$ cat src/rtl/spring_pkg.sv
// spring_pkg: shared FSM states, index-width helper and saturating add for the spring sequencer
package spring_pkg;
  typedef enum logic [2:0] {IDLE, CLEAR, ISSUE, WAIT, ACCUM, FINISH} state_t;
  function automatic int idx_w(input int n);
    return (n > 1) ? $clog2(n) : 1;
  endfunction
  function automatic logic signed [31:0] sat_add(input logic signed [31:0] a, input logic signed [31:0] b, input int w);
    logic signed [32:0] s, hi, lo;
    s = 33'(a) + 33'(b);
    hi = (33'sd1 <<< (w - 1)) - 33'sd1;
    lo = -hi - 33'sd1;
    return (s > hi) ? hi[31:0] : (s < lo) ? lo[31:0] : s[31:0];
  endfunction
endpackage

$ cat src/rtl/force_accumulator.sv
// force_accumulator: per-vertex x/y force registers with clear, +F on A / -F on B saturating update
module force_accumulator
  import spring_pkg::*;
#(
  parameter int NUM_VERTICES = 4,
  parameter int FORCE_SIZE = 5,
  parameter int ACC_SIZE = 10,
  parameter int VW = idx_w(NUM_VERTICES)
) (
  input  logic                       i_clk,
  input  logic                       i_rst,
  input  logic                       i_clear,
  input  logic                       i_add,
  input  logic [VW-1:0]              i_a,
  input  logic [VW-1:0]              i_b,
  input  logic signed [FORCE_SIZE-1:0] i_fx,
  input  logic signed [FORCE_SIZE-1:0] i_fy,
  output logic signed [ACC_SIZE-1:0] o_x [NUM_VERTICES],
  output logic signed [ACC_SIZE-1:0] o_y [NUM_VERTICES]
);
  logic signed [ACC_SIZE-1:0] r_x [NUM_VERTICES];
  logic signed [ACC_SIZE-1:0] r_y [NUM_VERTICES];
  assign o_x = r_x;
  assign o_y = r_y;
  always_ff @(posedge i_clk or posedge i_rst)
    if (i_rst) begin
      for (int i = 0; i < NUM_VERTICES; i++) begin
        r_x[i] <= '0;
        r_y[i] <= '0;
      end
    end else begin
      for (int i = 0; i < NUM_VERTICES; i++)
        if (i_clear) begin
          r_x[i] <= '0;
          r_y[i] <= '0;
        end else if (i_add && (VW'(i) == i_a || VW'(i) == i_b)) begin
          r_x[i] <= ACC_SIZE'(sat_add(32'(r_x[i]), VW'(i) == i_a ? 32'(i_fx) : -32'(i_fx), ACC_SIZE));
          r_y[i] <= ACC_SIZE'(sat_add(32'(r_y[i]), VW'(i) == i_a ? 32'(i_fy) : -32'(i_fy), ACC_SIZE));
        end
    end
endmodule

$ cat src/rtl/spring_sequencer.sv
// spring_sequencer: walks the spring table, issues one request per spring and accumulates per-vertex forces
module spring_sequencer
  import spring_pkg::*;
#(
  parameter int NUM_VERTICES = 4,
  parameter int NUM_SPRINGS = 6,
  parameter int POSITION_SIZE = 8,
  parameter int VELOCITY_SIZE = 7,
  parameter int FORCE_SIZE = 5,
  parameter int ACC_SIZE = 10,
  parameter int WAIT_LIMIT = 255,
  parameter int VW = idx_w(NUM_VERTICES)
) (
  input  logic                            clk_in,
  input  logic                            rst_in,
  input  logic                            start_in,
  input  logic signed [POSITION_SIZE-1:0] pos_x_in [NUM_VERTICES],
  input  logic signed [POSITION_SIZE-1:0] pos_y_in [NUM_VERTICES],
  input  logic signed [VELOCITY_SIZE-1:0] vel_x_in [NUM_VERTICES],
  input  logic signed [VELOCITY_SIZE-1:0] vel_y_in [NUM_VERTICES],
  input  logic [VW-1:0]                   spring_a_in [NUM_SPRINGS],
  input  logic [VW-1:0]                   spring_b_in [NUM_SPRINGS],
  input  logic [POSITION_SIZE-1:0]        spring_eq_in [NUM_SPRINGS],
  output logic                            spring_valid_out,
  output logic signed [POSITION_SIZE-1:0] v1_out [2],
  output logic signed [POSITION_SIZE-1:0] v2_out [2],
  output logic signed [VELOCITY_SIZE-1:0] vel1_x_out,
  output logic signed [VELOCITY_SIZE-1:0] vel1_y_out,
  output logic signed [VELOCITY_SIZE-1:0] vel2_x_out,
  output logic signed [VELOCITY_SIZE-1:0] vel2_y_out,
  output logic [POSITION_SIZE-1:0]        equilibrium_out,
  input  logic signed [FORCE_SIZE-1:0]    spring_force_x_in,
  input  logic signed [FORCE_SIZE-1:0]    spring_force_y_in,
  input  logic                            spring_done_in,
  output logic signed [ACC_SIZE-1:0]      force_x_out [NUM_VERTICES],
  output logic signed [ACC_SIZE-1:0]      force_y_out [NUM_VERTICES],
  output logic                            busy_out,
  output logic                            done_out,
  output logic                            error_out
);
  localparam int SW = idx_w(NUM_SPRINGS);
  localparam int CW = idx_w(WAIT_LIMIT + 1);
  localparam int OW = 5 * POSITION_SIZE + 4 * VELOCITY_SIZE;
  state_t r_state, w_next;
  logic [SW-1:0] r_idx;
  logic [CW-1:0] r_cnt;
  logic [VW-1:0] w_a, w_b, r_a, r_b;
  logic [OW-1:0] w_op, r_op, w_out;
  logic signed [FORCE_SIZE-1:0] r_fx, r_fy;
  logic r_err, w_degen, w_last, w_timeout, w_step;
  assign w_a = spring_a_in[r_idx];
  assign w_b = spring_b_in[r_idx];
  assign w_degen = w_a == w_b;
  assign w_last = r_idx == SW'(NUM_SPRINGS - 1);
  assign w_timeout = r_cnt == CW'(WAIT_LIMIT - 1);
  assign w_step = !w_last && ((r_state == ISSUE && w_degen) || r_state == ACCUM);
  assign w_op = {pos_x_in[w_a], pos_y_in[w_a], pos_x_in[w_b], pos_y_in[w_b],
                 vel_x_in[w_a], vel_y_in[w_a], vel_x_in[w_b], vel_y_in[w_b], spring_eq_in[r_idx]};
  // operands are live during ISSUE (so they line up with the request) and held from the capture afterwards
  assign w_out = r_state == ISSUE ? w_op : r_op;
  assign {v1_out[0], v1_out[1], v2_out[0], v2_out[1],
          vel1_x_out, vel1_y_out, vel2_x_out, vel2_y_out, equilibrium_out} = w_out;
  assign spring_valid_out = r_state == ISSUE && !w_degen;
  assign busy_out = r_state != IDLE;
  assign done_out = r_state == FINISH;
  assign error_out = r_err;
  always_comb begin
    w_next = r_state;
    case (r_state)
      IDLE:    w_next = start_in ? CLEAR : IDLE;
      CLEAR:   w_next = ISSUE;
      ISSUE:   w_next = !w_degen ? WAIT : w_last ? FINISH : ISSUE;
      WAIT:    w_next = spring_done_in ? ACCUM : w_timeout ? IDLE : WAIT;
      ACCUM:   w_next = w_last ? FINISH : ISSUE;
      default: w_next = IDLE;
    endcase
  end
  always_ff @(posedge clk_in or posedge rst_in)
    if (rst_in) begin
      r_state <= IDLE;
      r_idx <= '0;
      r_cnt <= '0;
      r_a <= '0;
      r_b <= '0;
      r_op <= '0;
      r_fx <= '0;
      r_fy <= '0;
      r_err <= 1'b0;
    end else begin
      r_state <= w_next;
      r_idx <= r_state == CLEAR ? '0 : w_step ? r_idx + 1'b1 : r_idx;
      r_cnt <= r_state == WAIT ? r_cnt + 1'b1 : '0;
      if (r_state == IDLE && start_in) r_err <= 1'b0;
      if (r_state == WAIT && !spring_done_in && w_timeout) r_err <= 1'b1;
      if (r_state == ISSUE && !w_degen) begin
        r_a <= w_a;
        r_b <= w_b;
        r_op <= w_op;
      end
      if (r_state == WAIT && spring_done_in) begin
        r_fx <= spring_force_x_in;
        r_fy <= spring_force_y_in;
      end
    end
  force_accumulator #(
    .NUM_VERTICES(NUM_VERTICES), .FORCE_SIZE(FORCE_SIZE), .ACC_SIZE(ACC_SIZE), .VW(VW)
  ) u_acc (
    .i_clk(clk_in), .i_rst(rst_in), .i_clear(r_state == CLEAR), .i_add(r_state == ACCUM),
    .i_a(r_a), .i_b(r_b), .i_fx(r_fx), .i_fy(r_fy), .o_x(force_x_out), .o_y(force_y_out)
  );
endmodule

$ cat config.mk
export PLATFORM = asap7
export DESIGN_NAME = spring_sequencer
export DESIGN_NICKNAME = d
export VERILOG_FILES = /design/src/rtl/spring_pkg.sv /design/src/rtl/force_accumulator.sv /design/src/rtl/spring_sequencer.sv
export SDC_FILE = /design/constraint.sdc
export NUM_CORES = 1
export LEC_CHECK = 0
export BUFFER_PORTS_ARGS = -buffer_cell BUFx2_ASAP7_75t_R
export CAP_MARGIN = 20
export CORE_MARGIN = 0.75
export CORE_UTILIZATION = 46
export CORNER = BC
export CTS_CLUSTER_DIAMETER = 50
export CTS_CLUSTER_SIZE = 40
export DETAILED_ROUTE_END_ITERATION = 10
export PLACE_DENSITY = 0.67
export SLEW_MARGIN = 20
export SYNTH_ARGS = -nofsm -noshare
export SYNTH_HDL_FRONTEND = slang
export SYNTH_SLANG_ARGS = --single-unit
$ cat constraint.sdc
# times in ps, capacitances in fF
create_clock -name clk_in -period 555 [get_ports clk_in]
set_input_delay 0 -clock clk_in [delete_from_list [all_inputs] [get_ports clk_in]]
set_output_delay 0 -clock clk_in [all_outputs]
set_load 5 [all_outputs]
# After elaboration in Yosys (flattened, before gate mapping)
# Index checks and enable logic that the tools add are counted.
# totals
ff_bits	177
in_bits	206
# op_classes
add_sub_neg	12
magnitude_cmp	19
n_eq_ne	14
mux	85
bitwise_logic	3
n_reduce_logical	29
# op_table
cell	count
10-bit 2-to-1 mux	32
10-bit by 32-bit adder with 33-bit output	8
33-bit by 10-bit greater-than comparator with 1-bit output (second input constant)	8
33-bit by 10-bit < comparator with 1-bit output (second input constant)	8
32-bit 2-to-1 mux	8
8-bit 2-to-1 mux	11
68-bit 2-to-1 mux	1
8-bit binary-select mux with 2-bit select	4
5-bit negator with 32-bit output	2
7-bit binary-select mux with 2-bit select	4
7-bit 2-to-1 mux	8
8-bit binary-select mux with 3-bit select	1
3-bit 2-to-1 mux	5
3-bit case mux with 5 select lines	1
2-bit binary-select mux with 3-bit select	2
2-bit nonzero test	6
1-bit logical AND	11
2-bit 2-to-1 mux	5
3-bit equality test (second input constant)	3
8-bit by 1-bit adder with 8-bit output (second input constant)	1
2-bit equality test (first input constant)	4
8-bit equality test (second input constant)	1
3-bit by 2-bit equality test with 1-bit output (second input constant)	2
3-bit >= comparator (second input constant)	2
13 further kinds	24

# Depth between registers and ports, before layout
# Gate-level depths: netlist of run 1.
# logic_depth
word_depth	10
mapped_depth	17
depth_no_buf	15

# By module
# A second synthesis of run 1 with hierarchy kept.
# unflattened
cells_unflattened	2049
hier_area_um2	248.924
# modules_own_cells
module	n_inst	cells_per_inst	area_per_inst_um2	seq_area_each_um2
force_accumulator	1	992	126.175	30.326
spring_sequencer	1	1057	122.749	36.771

# Least setup slack after synthesis of run 1
# Ideal clock, no wire load.
# synth_timing
kind	reg2reg
startpoint	register r_fx[1]
endpoint	register u_acc.r_x, in the netlist u_acc.o_x[17]
setup_ps	14.6
t_arrival_ps	427.3
required_ps	540.4
path_slack_ps	113.1
path_stages_with_launch	17
synth_period_minus_slack_ps	441.9
cell_sequence	DFFASRHQNx1 BUFx2 AND3x1 AO21x1 XNOR2x2 AO21x1 AO221x1 OA211x2 AND4x1 OA21x2 AO21x1 FAx1 OAI21x1 OR3x1 INVx1 OA21x2 OR3x1
# synth_via
elab_chain_len	8
word_cells_on_any_way	9
cone_classes	add/sub: 2; order compare: 2; mux: 5
# synth_rtl
element	line	text
start: declaration	spring_sequencer.sv:49	logic signed [FORCE_SIZE-1:0] r_fx, r_fy;
start signal: assignment	spring_sequencer.sv:101	r_fx <= spring_force_x_in;
5-bit negator with 32-bit output	force_accumulator.sv:37	r_x[i] <= ACC_SIZE'(sat_add(32'(r_x[i]), VW'(i) == i_a ? 32'(i_fx) : -32'(i_fx), ACC_SIZE));
32-bit 2-to-1 mux *	force_accumulator.sv:37	
10-bit by 32-bit adder with 33-bit output *	spring_pkg.sv:9	s = 33'(a) + 33'(b);
33-bit by 10-bit < comparator with 1-bit output	spring_pkg.sv:12	return (s > hi) ? hi[31:0] : (s < lo) ? lo[31:0] : s[31:0];
10-bit 2-to-1 mux	spring_pkg.sv:12	
10-bit 2-to-1 mux *	spring_pkg.sv:12	
10-bit 2-to-1 mux *	force_accumulator.sv:36	end else if (i_add && (VW'(i) == i_a || VW'(i) == i_b)) begin
10-bit 2-to-1 mux *	force_accumulator.sv:33	if (i_clear) begin
end signal: indexed assignment	force_accumulator.sv:37	
end: declaration	force_accumulator.sv:21	logic signed [ACC_SIZE-1:0] r_x [NUM_VERTICES];
# Mark *: on every way between the ends. The rest lies on a longest branch, timed or not. The select of a mux whose other input is x is not followed.
# A chain may end at the register's enable or synchronous reset.

# Final worst setup path of run 1
# layout_timing
startpoint	register r_fx[1]
endpoint	register u_acc.r_x, in the netlist u_acc.o_x[27]
# Same word-level chain as after synthesis.

==> out/summary.txt, run 1 <==
Status -> finished, final reports clean
Crit path time final -> 514.3 ps
Post-Synthesis Cells -> 2,020
Final WS setup -> 40.73 ps
Avg Cell Area, Syn -> 0.1206 um2
Worst min path class -> primary input to asynchronous set/reset pin
Clock skew -> 10.21 ps
Slew @ Worst Pin -> 185.0 ps
Final WL -> 6693 um
Core Area -> 527.9 um2
Post-DR wirelength/cell -> 2.269 um
Root Driver -> BUFx8
Final period utilization -> 0.9266
RSZ-0062 raised after global routing -> false
Die Span Y -> 24.51 um
# setup viols final -> 0
Clock sink total -> 177
Crit path cell chain -> AND4x2 -> NAND2x1 -> OA211x2 -> AO21x1 -> AO221x1 -> OA211x2 -> AND4x1 -> OA21x2 -> AO21x1 -> FAx1 -> OAI21x1 -> OR3x1 -> INVx1 -> OA21x2 -> OR3x1
CTS tree -> done
Vias after detailed routing -> 22,230
1st-iter DRT viols -> 494
CTS max path bufs -> 2
FF+latch count, synth -> 177
Initial core utilization -> 0.4614
Post-detail-place hpwl -> 4879 um
Critical path type -> flop to flop
WL M3 -> 3300 um
Antenna diodes -> 0
Die area -> 600.8 um2
Post-cts sizing count -> 0
Drt drc -> 0
Post-CTS Setup Bufs -> 0
Clock latency on the worst-skew pair -> 66 ps
Netlist cell types -> 56
Max Cap Viol -> 0
Slowest cell on crit path -> FAx1
CP endpoint kind -> flop
Area growth, synth to finish -> 24.49%
Critical Path AT -> 571 ps
Largest family of logic cells by synthesized area -> compound AO/OA/AOI/OAI gates
Final setup TNS -> 0 ps
Yosys top cell area share -> 0.2755
CTS Hold Bufs -> 315
FP Rows -> 85
Cell taking the most area after synthesis -> DFFASRHQNx1
Ys flop type -> DFFASRHQNx1
Largest net degree at the start of global routing -> 67
Max-slew violation count -> 0
Antenna Nets Post-Route -> 0
WP data required -> 612 ps
Gr usage total -> 0.1325
Top Ports -> 358
Main area contributors after synthesis -> DFFASRHQNx1 (28%), AO21x1 (14%), AND2x2 (7.1%), OA21x2 (5.9%), NOR2x1 (5.6%)
Port-buffer cells -> 357
Num CTS Buffers -> 17
Ys Warns -> 1
Worst-path fanout max -> 11
Slew HR -> 0.4220
Mapped Area -> 243.6 um2
Die X -> 24.51 um
Share of post-route cells with drive strength above 1 -> 0.4820
Post-synthesis adder-cell area fraction -> 0.02987
H-tree depth -> 4
CTS clk-pin slew, worst paths -> 10 ps
Fin. Hold Viols -> 0
Max Clk Rate -> 1945 MHz
Async S/R FF share, synth -> 1.000
Total global routing overflow -> 0
Compound-Gate Fraction of Synth Area -> 0.3163
Vias per inst -> 7.535
First-pass GRT wire length -> 10,370 um
Final GP Congestion -> 0.5913
Flop2flop setup slack -> 41 ps
Nets -> 2,988
Post-layout util -> 0.5744
XOR/XNOR share of the synthesized area -> 0.04693
Wire length on M4 -> 796 um
Post-synthesis sequential area ratio -> 0.2755
DR pass1 iterations -> 4
Worst slack, placed -> 50.69 ps
M2 Wirelength -> 2343 um
Vias in the first global route -> 20,340
Hold WS -> 0.5227 ps
Simple-Gate Fraction of Synth Area -> 0.2540
Max incr delay on CP -> 96 ps
Worst setup SP type -> flop
cell usage after synthesis, types with 51 or more instances:
cell           n
INVx1        151
OA21x2       140
BUFx2        115
OR3x1         61
NOR2x1       157
OR2x2         92
AO21x1       377
XNOR2x2       51
DFFASRHQNx1  177
NAND2x1       65
AND2x2       197
AND3x1        55
stage by stage:
step,cells,instance area [um2]
2_1_floorplan,2196,251.3
3_3_place_gp,2598,272.3
3_5_place_dp,2600,272.8
4_1_cts,2947,303.0
5_1_grt,2950,303.2
6_report,2950,303.2
placed cells by master, fill, tap and decap left out, types with 6 or more instances in the layout:
cell type / Yosys / routed
AND4x1: 12 / 12
OR3x1: 61 / 61
AO221x1: 31 / 31
INVx1: 151 / 150
XNOR2x2: 51 / 51
TIEHIx1: 1 / 177
OA21x2: 140 / 140
OAI21x1: 48 / 48
NOR2x1: 157 / 157
OR2x2: 92 / 92
NOR3x1: 9 / 9
AO211x2: 11 / 11
INVx3: 1 / 6
AND3x1: 55 / 54
OA211x2: 37 / 37
AO32x1: 39 / 39
AND2x2: 197 / 197
MAJx2: 31 / 31
NAND2x1: 65 / 65
DFFASRHQNx1: 177 / 177
XOR2x2: 17 / 17
AOI21x1: 17 / 17
OR4x1: 14 / 14
BUFx16f: 0 / 16
AO22x1: 13 / 13
FAx1: 15 / 15
BUFx3: 11 / 17
BUFx2: 115 / 678
AO21x1: 377 / 377
state kept, by name, indices dropped and copies added (netlist names):
signal	flops
r_b	2
r_fy	5
r_a	2
r_op	68
error_out	1
r_fx	5
u_acc.o_x	40
u_acc.o_y	40
r_idx	3
r_state	3
r_cnt	8
routing by layer:
| layer | share of wire | vias to the layer above | global-route usage |
|---|---|---|---|
| M5 | 0.038 | 4 | 0.03722 |
| M7 | 0 | - | 0 |
| M2 | 0.35 | 12090 | 0.2939 |
| M1 | - | 8263 | - |
| M4 | 0.12 | 263 | 0.04601 |
| M3 | 0.49 | 1613 | 0.2690 |
| M6 | 0 | 0 | 0 |
cell families (layout without fill, tap and decap cells):
| logic type | Yosys count | after routing |
|---|---|---|
| AO/OA/AOI/OAI | 739 | 739 |
| XOR/XNOR | 71 | 71 |
| adder cells (fa/ha/maj) | 47 | 47 |
| buffers and inverters | 301 | 885 |
| flip-flops | 177 | 177 |
| other | 1 | 177 |
| AND/OR/NAND/NOR | 684 | 684 |
cell type report:
cell class                 count  area (um2)
multi-input combinational   1541       157.7
clock inverter                 6      0.4957
timing repair buffer         695       51.28
tie                          177       7.742
sequential                   177       67.10
inverter                     158       7.144
clock buffer                  26       6.809
fill                        2847       224.7
tap                          170       4.957
worst max-delay path, delay by kind of cell, from the launching register on:
family | cells | cell delay [ps]
AOI/OAI and AO/OA | 8 | 213
adders and majority gates | 1 | 96
buffers and inverters | 1 | 6
DFF | 1 | 71
and+or+nand+nor | 5 | 114
final timing paths:
| path | startpoint | endpoint | cells past startpoint |
|---|---|---|---|
| hold reg to reg | u_acc.o_y[39] | u_acc.o_y[39] | 2 |
| max in group asynchronous | rst_in | u_acc.o_y[35] | 5 |
| hold / removal | rst_in | r_op[57] | 5 |
| min in group clk_in | pos_x_in[3] | r_op[63] | 6 |
| setup / recovery | r_fx[1] | u_acc.o_x[27] | 15 |
| setup reg to reg | r_fx[1] | u_acc.o_x[27] | 15 |
Power of run 1 is left out: the tool's default activity adds up to more than one toggle a clock period on the data nets, which glitch-free logic cannot reach.
==> run 2, diff against run 1 <==
- CORE_UTILIZATION: 46 -> 55
- PLACE_DENSITY: 0.67 -> 0.78
- TNS_END_PERCENT: unset -> 1
==> run 2 against run 1 <==
- first-iteration DRC count up 34%
- register-to-register slack worse by 10 ps
- clock skew down 4.1 ps
- routed wire length up 1.5%
- critical path type unchanged
==> out/summary.txt, run 2 (synthesis gave the netlist of run 1 again) <==
Status -> finished, final reports clean
Vias in the first global route -> 21,100
Final setup TNS -> 0 ps
Most common cell after layout, fill and taps aside -> BUFx2
Top Ports -> 358
Root Driver -> BUFx4
Num CTS Buffers -> 17
Final GP Congestion -> 0.5935
Fill count -> 2,146
First-pass GRT wire length -> 10,490 um
Critical Path AT -> 583 ps
Post-DR wirelength/cell -> 2.263 um
CTS clk-pin slew, worst paths -> 18 ps
Flop2flop setup slack -> 30 ps
Die Span Y -> 22.54 um
Nets -> 3,056
Port-buffer cells -> 357
Worst Reg-to-Reg Cells -> 15
Max-slew violation count -> 0
DR pass1 iterations -> 4
Slowest cell on crit path -> FAx1
Die X -> 22.54 um
Hold Crit Start -> spring_eq_in[23]
Post-CTS Setup Bufs -> 0
Clock sink total -> 177
1st-iter DRT viols -> 663
Crit path cell chain -> AND4x2 -> NAND2x1 -> OA211x2 -> AO21x1 -> AO221x1 -> OA211x2 -> AND4x1 -> OA21x2 -> AO21x1 -> FAx1 -> OAI21x1 -> OR3x1 -> INVx1 -> OA21x2 -> OR3x1
Hold Path Sink -> r_op[7]
Core Area -> 436.7 um2
Worst path buffer plus inverter count -> 1
Crit path time final -> 524.7 ps
Capturing point of the worst reg2reg path -> u_acc.o_x[27]
CTS max path bufs -> 2
Initial core utilization -> 0.5578
# setup viols final -> 0
Gr usage total -> 0.1580
Vias per inst -> 7.585
Slew @ Worst Pin -> 255.8 ps
Post-cts sizing count -> 0
Worst-path fanout max -> 14
Fin. Hold Viols -> 0
CP endpoint kind -> flop
Worst setup SP type -> flop
Critical path type -> flop to flop
Max Clk Rate -> 1906 MHz
FF-to-FF Start -> r_fx[0]
Largest net degree at the start of global routing -> 73
Final WL -> 6794 um
Drt drc -> 0
Max incr delay on CP -> 97 ps
Antenna diodes -> 0
Antenna Nets Post-Route -> 0
Area growth, synth to finish -> 26.03%
Max reg flops -> 68
Total global routing overflow -> 0
WP data required -> 614 ps
Commonest cells after routing, fill and taps aside -> BUFx2 (738), AO21x1 (377), AND2x2 (197)
Worst hold path depth -> 6
Post-detail-place hpwl -> 4808 um
Die area -> 508.2 um2
Clock latency on the worst-skew pair -> 68 ps
FP Rows -> 77
Clock skew -> 6.155 ps
Share of post-route cells with drive strength above 1 -> 0.4944
Vias after detailed routing -> 22,770
CP Launch Point -> r_fx[0]
Slew HR -> 0.2008
Crit-path leading delay family -> compound AO/OA/AOI/OAI gates
Largest Register -> r_op
Final period utilization -> 0.9454
Max Cap Viol -> 0
CTS tree -> done
Worst min path class -> primary input to flop
H-tree depth -> 4
RSZ-0062 raised after global routing -> false
CTS Hold Bufs -> 380
-- run 2: cell count changes in the layout (fill, tap and decap cells not counted), sizes merged --
cell,change
CKINVDC,+5
BUF,+60
INV,+3
-- run 2: metal layers --
metal	wire length, um	global-route usage	part of all wire
M2	2154	0.3460	0.32
M3	3399	0.3311	0.50
M4	963	0.05321	0.14
M5	276	0.04084	0.041
M6	0	0	0
M7	0	0	0
-- run 2: layout make-up --
cell class,count,area [um2],share of cell area
timing repair buffer,763,56.75,0.1848
tie,177,7.742,0.02522
tap,154,4.491,0.01463
multi-input combinational,1541,157.7,0.5138
clock buffer,18,3.543,0.01154
sequential,177,67.10,0.2186
inverter,158,7.144,0.02327
clock inverter,14,2.493,0.008122
-- run 2: worst max-delay path by stage --
stage / slack, ps / depth (start not counted) / end
2_1_floorplan: 113 / 16 / u_acc.o_x[17]
3_3_place_gp: 56 / 15 / u_acc.o_x[27]
3_5_place_dp: 45 / 15 / u_acc.o_x[27]
4_1_cts: 39 / 15 / u_acc.o_x[27]
5_1_grt: 17 / 15 / u_acc.o_x[27]
6_report: 30 / 15 / u_acc.o_x[27]
-- run 2: tightest hold or removal path, stage by stage --
cell	delay (ps)
BUFx2	10
AO21x1	12
OR2x2	14
AO32x1	18
BUFx2	14
OA21x2	16
-- run 2: stage by stage --
step                      hold WS [ps]    util  instances  cell area (um2)  setup WS [ps]
after floorplan                  4.883       -       2196            251.3          113.1
after global placement           18.60  0.6228       2582            272.0          56.49
after detailed placement         18.27  0.6252       2588            273.0          44.73
after CTS                       0.2074  0.7024       3000            306.8          39.14
after global routing            0.1491  0.7029       3002            307.0          17.41
final                            4.822  0.7029       3002            307.0          30.30
Power of run 2 is left out for the same reason.
